==> src/rtl/reg_l_seq.sv <==
// reg_l_seq: fixed-priority sequencer driving the L flag register strobes and shift clock.
//
// Ports:
//   clk            processor clock, rising-edge state updates
//   nreset         synchronous reset, active-high (despite the name)
//   req_cll        request: clear L
//   req_cpl        request: complement L
//   req_we         request: load L from IBUS bit 12
//   req_add        request: load L from adder carry
//   req_shift      request: shift sequence of shift_cnt steps
//   shift_cnt      bcp pulse count, 0 means 2**CNT_W; sampled on acceptance
//   ack            one-cycle pulse when a request is accepted
//   busy           high while a sequence is in progress
//   done           one-cycle pulse in the final cycle of a sequence
//   naction_cll    active-low CLL strobe
//   naction_cpl    active-low CPL strobe
//   nflagwe        active-low flag-write strobe
//   nread_alu_add  active-low adder-capture strobe
//   bcp            shift clock, idles high
//
// Optional build macro REG_L_SEQ_ABORT_EN adds:
//   abort          input, stops a shift after the current step completes
//   aborted        output, valid with done, marks an aborted shift
module reg_l_seq #(
    parameter int CNT_W = 4
) (
    input  logic             clk,
    input  logic             nreset,
    input  logic             req_cll,
    input  logic             req_cpl,
    input  logic             req_we,
    input  logic             req_add,
    input  logic             req_shift,
    input  logic [CNT_W-1:0] shift_cnt,
`ifdef REG_L_SEQ_ABORT_EN
    input  logic             abort,
    output logic             aborted,
`endif
    output logic             ack,
    output logic             busy,
    output logic             done,
    output logic             naction_cll,
    output logic             naction_cpl,
    output logic             nflagwe,
    output logic             nread_alu_add,
    output logic             bcp
);
    typedef enum logic [1:0] {IDLE, STROBE, SH_LO, SH_HI} state_t;
    localparam logic [CNT_W:0] ONE = 1;
    state_t           state, state_d;
    logic [CNT_W:0]   cnt, cnt_d;
    logic [3:0]       req, nstb_d;
    logic             ack_d, done_d, bcp_d, stop_ab;
    assign req = {req_cll, req_cpl, req_we, req_add};
`ifdef REG_L_SEQ_ABORT_EN
    // An abort seen in SH_HI is remembered so the following step ends the run.
    logic abort_pend, abort_pend_d;
    assign stop_ab      = abort | abort_pend;
    assign abort_pend_d = (state == SH_HI) & ~done & abort;
`else
    assign stop_ab = 1'b0;
`endif
    always_comb begin
        state_d = state;
        cnt_d   = cnt;
        nstb_d  = 4'hf;
        ack_d   = 1'b0;
        done_d  = 1'b0;
        bcp_d   = 1'b1;
        case (state)
            IDLE:
                if (|req) begin
                    state_d = STROBE;
                    ack_d   = 1'b1;
                    done_d  = 1'b1;
                    nstb_d  = req[3] ? 4'b0111 : req[2] ? 4'b1011 : req[1] ? 4'b1101 : 4'b1110;
                end else if (req_shift) begin
                    state_d = SH_LO;
                    ack_d   = 1'b1;
                    bcp_d   = 1'b0;
                    // A zero count sets the extra top bit, i.e. 2**CNT_W steps.
                    cnt_d   = {shift_cnt == '0, shift_cnt};
                end
            STROBE: state_d = IDLE;
            SH_LO: begin
                state_d = SH_HI;
                cnt_d   = cnt - ONE;
                done_d  = (cnt == ONE) | stop_ab;
            end
            SH_HI:
                // done was registered on entry to the final SH_HI.
                if (done) begin
                    state_d = IDLE;
                    cnt_d   = '0;
                end else begin
                    state_d = SH_LO;
                    bcp_d   = 1'b0;
                end
            default: state_d = IDLE;
        endcase
    end
    always_ff @(posedge clk) begin
        if (nreset) begin
            state <= IDLE;
            cnt   <= '0;
            ack   <= 1'b0;
            busy  <= 1'b0;
            done  <= 1'b0;
            bcp   <= 1'b1;
            {naction_cll, naction_cpl, nflagwe, nread_alu_add} <= 4'hf;
`ifdef REG_L_SEQ_ABORT_EN
            abort_pend <= 1'b0;
            aborted    <= 1'b0;
`endif
        end else begin
            state <= state_d;
            cnt   <= cnt_d;
            ack   <= ack_d;
            busy  <= state_d != IDLE;
            done  <= done_d;
            bcp   <= bcp_d;
            {naction_cll, naction_cpl, nflagwe, nread_alu_add} <= nstb_d;
`ifdef REG_L_SEQ_ABORT_EN
            abort_pend <= abort_pend_d;
            aborted    <= (state == SH_LO) & stop_ab;
`endif
        end
    end
endmodule

==> config.mk <==
export PLATFORM = ihp-sg13g2
export DESIGN_NAME = reg_l_seq
export DESIGN_NICKNAME = d
export VERILOG_FILES = /design/src/rtl/reg_l_seq.sv
export SDC_FILE = /design/constraint.sdc
export NUM_CORES = 1
export LEC_CHECK = 0
export ABC_AREA = 1
export BUFFER_PORTS_ARGS = -buffer_cell sg13g2_buf_4
export CELL_PAD_IN_SITES_DETAIL_PLACEMENT = 2
export CELL_PAD_IN_SITES_GLOBAL_PLACEMENT = 2
export CORE_MARGIN = 22
export CORE_UTILIZATION = 35
export DETAILED_ROUTE_END_ITERATION = 6
export GPL_TIMING_DRIVEN = 0
export PLACE_DENSITY_LB_ADDON = 0.15
export SYNTH_ARGS = -nofsm -noshare
export SYNTH_HDL_FRONTEND = slang
export SYNTH_SLANG_ARGS = --single-unit
==> constraint.sdc <==
create_clock -name clk -period 1.3 [get_ports clk]
set_input_delay 0.065 -clock clk [delete_from_list [all_inputs] [get_ports clk]]
set_output_delay 0.065 -clock clk [all_outputs]
set_load 0.01 [all_outputs]
==> metrics.md, run 1 <==
| Metric | Value |
|---|---|
| Status | `finished, final reports clean` |
| HP Start | `nreset` |
| Detailed Route Iter0 Violations | `18` |
| Share of layout cells above drive strength 1 | `20.8%` |
| Drt pass-1 iters | `4` |
| Post-CTS Resized | `0` |
| Slew Limit Fails | `0` |
| Dpl cells | `138` |
| DIE WIDTH | `109 um` |
| DRC Markers | `0` |
| Worst Setup EP | `cnt[1]` |
| Commonest cells after routing, fill and taps aside | `nand2_1 (23), buf_4 (18), dfrbpq_1 (15), tiehi (15), nor2_1 (14)` |
| First-pass GRT wire length | `5.26 mm` |
| CTS tree | `done` |
| Final setup vio count | `0` |
| GRT Total Usage | `4.11%` |
| HPWL Detailed | `2.64 mm` |
| Final worst path period share | `79.1%` |
| Setup_tns | `0 ns` |
| Total of max-cap violations | `0` |
| Most common cell after layout, fill and taps aside | `nand2_1` |
| Metal4 routed WL | `2 um` |
| Sequential fraction of the synthesis area | `49.7%` |
| Boundary pin count | `19` |
| Netlist Area Pre-Place | `1480 um2` |
| Antenna Cells | `0` |
| Routed len/inst | `22.0 um` |
| Initial antenna violation count | `0` |
| CP arrival | `1.09 ns` |
| Die span in y | `109 um` |
| Die area | `11900 um2` |
| Crit-path leading delay family | `compound AO/OA/AOI/OAI gates` |
| Metal3 wire len | `1.17 mm` |
| Hold Slack | `0.0300 ns` |
| Max Root-Sink Buffers | `2` |
| Levels on crit path | `5` |
| Clk sinks | `15` |
| Vias in the first global route | `815` |
| Filler cells | `302` |
| Vias per cell | `5.02` |
| Slowest CP cell | `o21ai_1` |
| Peak supply drop | `0.00483 V` |
| Worst skew pair latency | `0.19 ns` |
| Port Buffer Count | `18` |
| Tot Pwr | `0.000918 W` |
| H-tree Lvls | `2` |
| DR vias | `723` |
| Max-Slew Margin vs Limit | `84.4%` |
| CP bufs+invs | `1` |
| Max incr delay on CP | `0.30 ns` |
| P&R area growth vs syn | `28.0%` |
| Remaining Overflow, GRT | `0` |
| Reg-to-reg startpoint | `state[0]` |
| Tmin final | `1.03 ns` |
| Max-fanout violation count | `0` |
| CP startpoint kind | `register` |
| Synthesis-stage register bit count | `15` |
| Clock Skew | `0.0118 ns` |
| Post-Layout Cell Count | `144` |
| Hold-fix buffers, CTS | `0` |
| Crit path from | `state[0]` |
| Syn avg cell area | `14.0 um2` |
| CTS root buf | `buf_2` |
| Setup CP Type | `reg2reg` |
| Nets | `156` |
| Final ANT Viol Nets | `0` |
| R2R depth | `5` |
| Core area | `4160 um2` |
| # Post-CTS Setup Buffers | `0` |
| Reg2reg end | `cnt[1]` |
| Rows | `17` |
| Pwr per Cell Area | `485 nW/um2` |
| HP Class | `in2reg` |
| Leak pwr | `143 nW` |
| Routed WL | `3.17 mm` |
| Worst Tran Pin Value | `0.391 ns` |
| Cts bufs inserted | `5` |
| Fin util | `45.4%` |
| Worst path cell trace | `inv_4 -> o21ai_1 -> nand2_2 -> nand2_1 -> nor2b_1` |
| DRT Metal2 WL | `2.00 mm` |
| CP Capture Type | `register` |
| Netlist cell types | `21` |
| Worst EP required | `1.36 ns` |
| Synth Instances | `106` |
| Largest net degree at the start of global routing | `9` |
| Clock-pin slew on the worst setup and hold paths | `0.05 ns` |
| RSZ-0062 raised after global routing | `no` |
| R2R setup slack | `0.27 ns` |
| Starting density of the core | `35.5%` |
| TAP cells | `0` |
| Final hold vios | `0` |
| F_max | `0.973 GHz` |
| Gpl congestion | `0.490` |
| Peak fanout along the critical path | `6` |
| Yosys warns | `1` |
[registers in the layout, indices dropped and copies added (netlist names)]
name	flops
ack	1
bcp	1
busy	1
cnt	5
done	1
naction_cll	1
naction_cpl	1
nflagwe	1
nread_alu_add	1
state	2
[worst min-delay path by stage]
stage	end	slack (ns)	cells after the start
2_1_floorplan	busy	0.12	1
3_3_place_gp	nflagwe	0.22	2
3_5_place_dp	busy	0.22	2
4_1_cts	busy	0.02	2
5_1_grt	busy	0.007	2
6_report	busy	0.03	2
[layer usage]
metal | vias up | track usage [%] | share of wire, %
Metal5 | - | 0 | 0
Metal4 | 0 | 0 | 0.063
Metal3 | 2 | 5.38 | 37
Metal2 | 301 | 12.0 | 63
Metal1 | 420 | - | -
[power by group]
group / internal [W] / total [W] / switching [W]
Combinational: 0.0000459 / 0.0000985 / 0.0000525
Clock: 0.0000782 / 0.000183 / 0.000104
Sequential: 0.000628 / 0.000636 / 0.00000846
[cells in the mapped netlist]
library cell	number	share of area, %
inv_2	1	0.49
nand3b_1	1	0.86
nand3_1	11	6.7
buf_2	1	0.61
nor2_2	2	1.5
inv_4	2	1.5
nand2_1	23	11
nor2b_1	3	1.8
dfrbpq_1	15	50
xnor2_1	1	0.98
nand2b_1	1	0.61
nand4_1	2	1.5
nor2_1	14	6.9
a21oi_1	7	4.3
o21ai_1	3	1.8
a22oi_1	2	1.5
nor3_1	2	1.2
tiehi	1	0.49
inv_1	11	4.0
nor4_1	2	1.5
nand2_2	1	0.74
[kinds of logic after synthesis]
logic type	synth area share, %
simple gates	34.6
xor+xnor	0.982
compound gates	7.60
other cells	0.491
buf+inv	6.63
flops	49.7
[stage by stage]
stage	setup slack, ns	cell area (um2)
floorplan	0.481	1580
global placement	0.313	1840
detailed placement	0.249	1840
CTS	0.252	1890
global route	0.157	1890
finish	0.272	1890
[cell type report]
cell class / count / area [um2] / area share [%]
tie cells: 15 / 109 / 5.75
clock buffers: 5 / 45.4 / 2.40
multi-input cells: 75 / 639 / 33.7
repair buffers: 18 / 261 / 13.8
flip-flops and latches: 15 / 735 / 38.8
plain buffers: 1 / 9.07 / 0.479
inverters: 14 / 88.9 / 4.70
clock inverters: 1 / 5.44 / 0.288
[worst register-to-register path, stage by stage (launching register included)]
cell and delay [ns]:
dfrbpq_1 0.24, inv_4 0.06, o21ai_1 0.30, nand2_2 0.15, nand2_1 0.06, nor2b_1 0.09
No activity file was read; power rests on OpenSTA's default activity.
==> run 2, diff against run 1 <==
--- a/config.mk
+++ b/config.mk
@@ -10,7 +10,7 @@
 export CELL_PAD_IN_SITES_DETAIL_PLACEMENT = 2
 export CELL_PAD_IN_SITES_GLOBAL_PLACEMENT = 2
 export CORE_MARGIN = 22
-export CORE_UTILIZATION = 35
+export CORE_UTILIZATION = 33
 export DETAILED_ROUTE_END_ITERATION = 6
 export GPL_TIMING_DRIVEN = 0
 export PLACE_DENSITY_LB_ADDON = 0.15
==> constraint.sdc (replaced) <==
create_clock -name clk -period 1 [get_ports clk]
set_input_delay 0.05 -clock clk [delete_from_list [all_inputs] [get_ports clk]]
set_output_delay 0.05 -clock clk [all_outputs]
set_load 0.01 [all_outputs]
==> run 2 against run 1 <==
Effect of this change: register-to-register slack got worse by 0.16 ns; sequential cell count unchanged; sequential share of layout area shrank 1.5 points; final area grew 4.1%; largest cell class unchanged; largest power group unchanged.
==> metrics.md, run 2 (same netlist as run 1, synthesis figures left out) <==
| Metric | Value |
|---|---|
| Final ANT Viol Nets | `0 (unchanged)` |
| Setup_tns | `0 ns (unchanged)` |
| Initial antenna violation count | `0 (unchanged)` |
| WHS Path Cells | `2 (unchanged)` |
| Die span in y | `111 um (+1.8%)` |
| Hold Slack | `0.0293 ns (-0.000642 ns)` |
| GRT Total Usage | `4.29% (+0.18 points)` |
| P&R area growth vs syn | `33.3%` |
| Most Crowded Layer GR | `Metal2` |
| Port Buffer Count | `18 (unchanged)` |
| Vias per cell | `5.19 (+3.4%)` |
| Remaining Overflow, GRT | `0 (unchanged)` |
| HPWL Detailed | `2.80 mm (+6.2%)` |
| Clock-pin slew on the worst setup and hold paths | `0.05 ns (about the same)` |
| GR Layer Usage Metal3 | `5.99% (+0.61 points)` |
| Max-fanout violation count | `0 (unchanged)` |
| Peak fanout along the critical path | `6 (unchanged)` |
| Final worst path period share | `89.2% (+10 points)` |
| Final setup vio count | `0 (unchanged)` |
| F_max | `1.12 GHz (+15%)` |
| Clk sinks | `15 (unchanged)` |
| Slew Limit Fails | `0 (unchanged)` |
| Clock Skew | `0.0100 ns (-0.00184 ns)` |
| HP Class | `in2reg` |
| Die area | `12300 um2 (+3.6%)` |
| Max reg flops | `5 (unchanged)` |
| Drt pass-1 iters | `4 (unchanged)` |
| CP arrival | `0.95 ns (-0.14 ns)` |
| Routed len/inst | `22.9 um (+4.4%)` |
| Max-Slew Margin vs Limit | `93.9% (+9.5 points)` |
| Boundary pin count | `19 (unchanged)` |
| CTS tree | `done` |
| Rows | `17 (unchanged)` |
| Metal4 usage | `0% (unchanged)` |
| Biggest register | `cnt` |
| Final hold vios | `0 (unchanged)` |
| Vias in the first global route | `859 (+5.4%)` |
| H-tree Lvls | `2 (unchanged)` |
| Setup CP Type | `reg2reg` |
| TAP cells | `0 (unchanged)` |
| DRC Markers | `0 (unchanged)` |
| Nets | `160 (+2.6%)` |
| CP startpoint kind | `register` |
| RSZ-0062 raised after global routing | `no` |
| Design area | `1970 um2 (+4.1%)` |
| Largest net degree at the start of global routing | `9 (unchanged)` |
| Worst Tran Pin Value | `0.153 ns (-0.238 ns)` |
| Gpl congestion | `0.536 (+9.5%)` |
| Share of layout cells above drive strength 1 | `23.6% (+2.8 points)` |
| Post-DP Area | `1840 um2 (unchanged)` |
| Pwr per Cell Area | `608 nW/um2 (+25%)` |
| Cts bufs inserted | `5 (unchanged)` |
| Final WS setup | `0.108 ns (-0.164 ns)` |
| CTS root buf | `buf_2` |
| Status | `finished, final reports clean` |
| Total of max-cap violations | `0 (unchanged)` |
| Metal2 Usage GRT | `11.9% (-0.044 points)` |
| First-pass GRT wire length | `5.59 mm (+6.4%)` |
| CP Capture Type | `register` |
| Leak pwr | `149 nW (+3.9%)` |
| Most common cell after layout, fill and taps aside | `nand2_1` |
| Detailed Route Iter0 Violations | `24 (+6)` |
| Core area | `4290 um2 (+3.0%)` |
| DIE WIDTH | `111 um (+1.8%)` |
| Tmin final | `0.892 ns (-0.136 ns)` |
| Place WS | `-0.0302 ns (-0.279 ns)` |
| Max Root-Sink Buffers | `2 (unchanged)` |
| Routed WL | `3.40 mm (+7.3%)` |
| Worst EP required | `1.06 ns (-0.30 ns)` |
| DR vias | `768 (+6.2%)` |
| Largest regs | `cnt (5), state (2)` |
| Worst skew pair latency | `0.18 ns (about the same)` |
| Commonest cells after routing, fill and taps aside | `nand2_1 (23), buf_4 (19), dfrbpq_1 (15), tiehi (15), nor2_1 (13)` |
| R2R depth | `6 (+1)` |
| Peak supply drop | `0.00378 V (-22%)` |
| Starting density of the core | `34.5% (-1.0 points)` |
| Antenna Cells | `0 (unchanged)` |
==> run 2: worst paths after layout <==
path              startpoint      end  slack [ns]
setup reg to reg    state[0]  nflagwe        0.11
hold reg to reg       cnt[4]     done        0.39
hold / removal        req_we  nflagwe        0.03
setup / recovery    state[0]  nflagwe        0.11
==> run 2: layout make-up <==
cell class,count,area [um2]
Tie cell,15,109
Buffer,1,9.07
Fill cell,301,2320
Clock inverter,1,5.44
Timing Repair Buffer,22,325
Sequential cell,15,735
Multi-Input combinational cell,75,653
Clock buffer,5,45.4
Inverter,14,88.9
==> run 2: worst max-delay path, stage by stage, from the launching register on <==
cell and delay, ns:
dfrbpq_1 0.22, inv_4 0.05, nand2_1 0.09, nor2_1 0.11, inv_1 0.09, nor4_2 0.13, nand2_1 0.07
==> run 2: timing repair <==
action	4_1_cts	5_1_grt
pin swaps	2	0
setup endpoints to repair	4	5
hold buffers	0	1
resized for setup	0	2
setup buffers	3	0
endpoints found under the hold margin	0	1
==> run 2: layer usage <==
layer	routed length, um	up-vias
Metal5	0	-
Metal4	16	0
Metal3	1320	4
Metal2	2060	336
Metal1	-	428
==> run 2: report_power, final <==
| group | switching [W] | internal (W) |
|---|---|---|
| Clock | 0.000133 | 0.000102 |
| Combinational | 0.0000720 | 0.0000641 |
| Sequential | 0.0000105 | 0.000816 |
| Total | 0.000216 | 0.000982 |
==> run 2: stage by stage <==
stage,instances,util (%),total power [W]
after detailed placement,138,43.0,0.000968
after CTS,147,45.2,0.00121
after global routing,148,46.0,0.00126
after floorplan,120,-,0.000899
final,148,46.0,0.00120
after global placement,138,43.0,0.000963
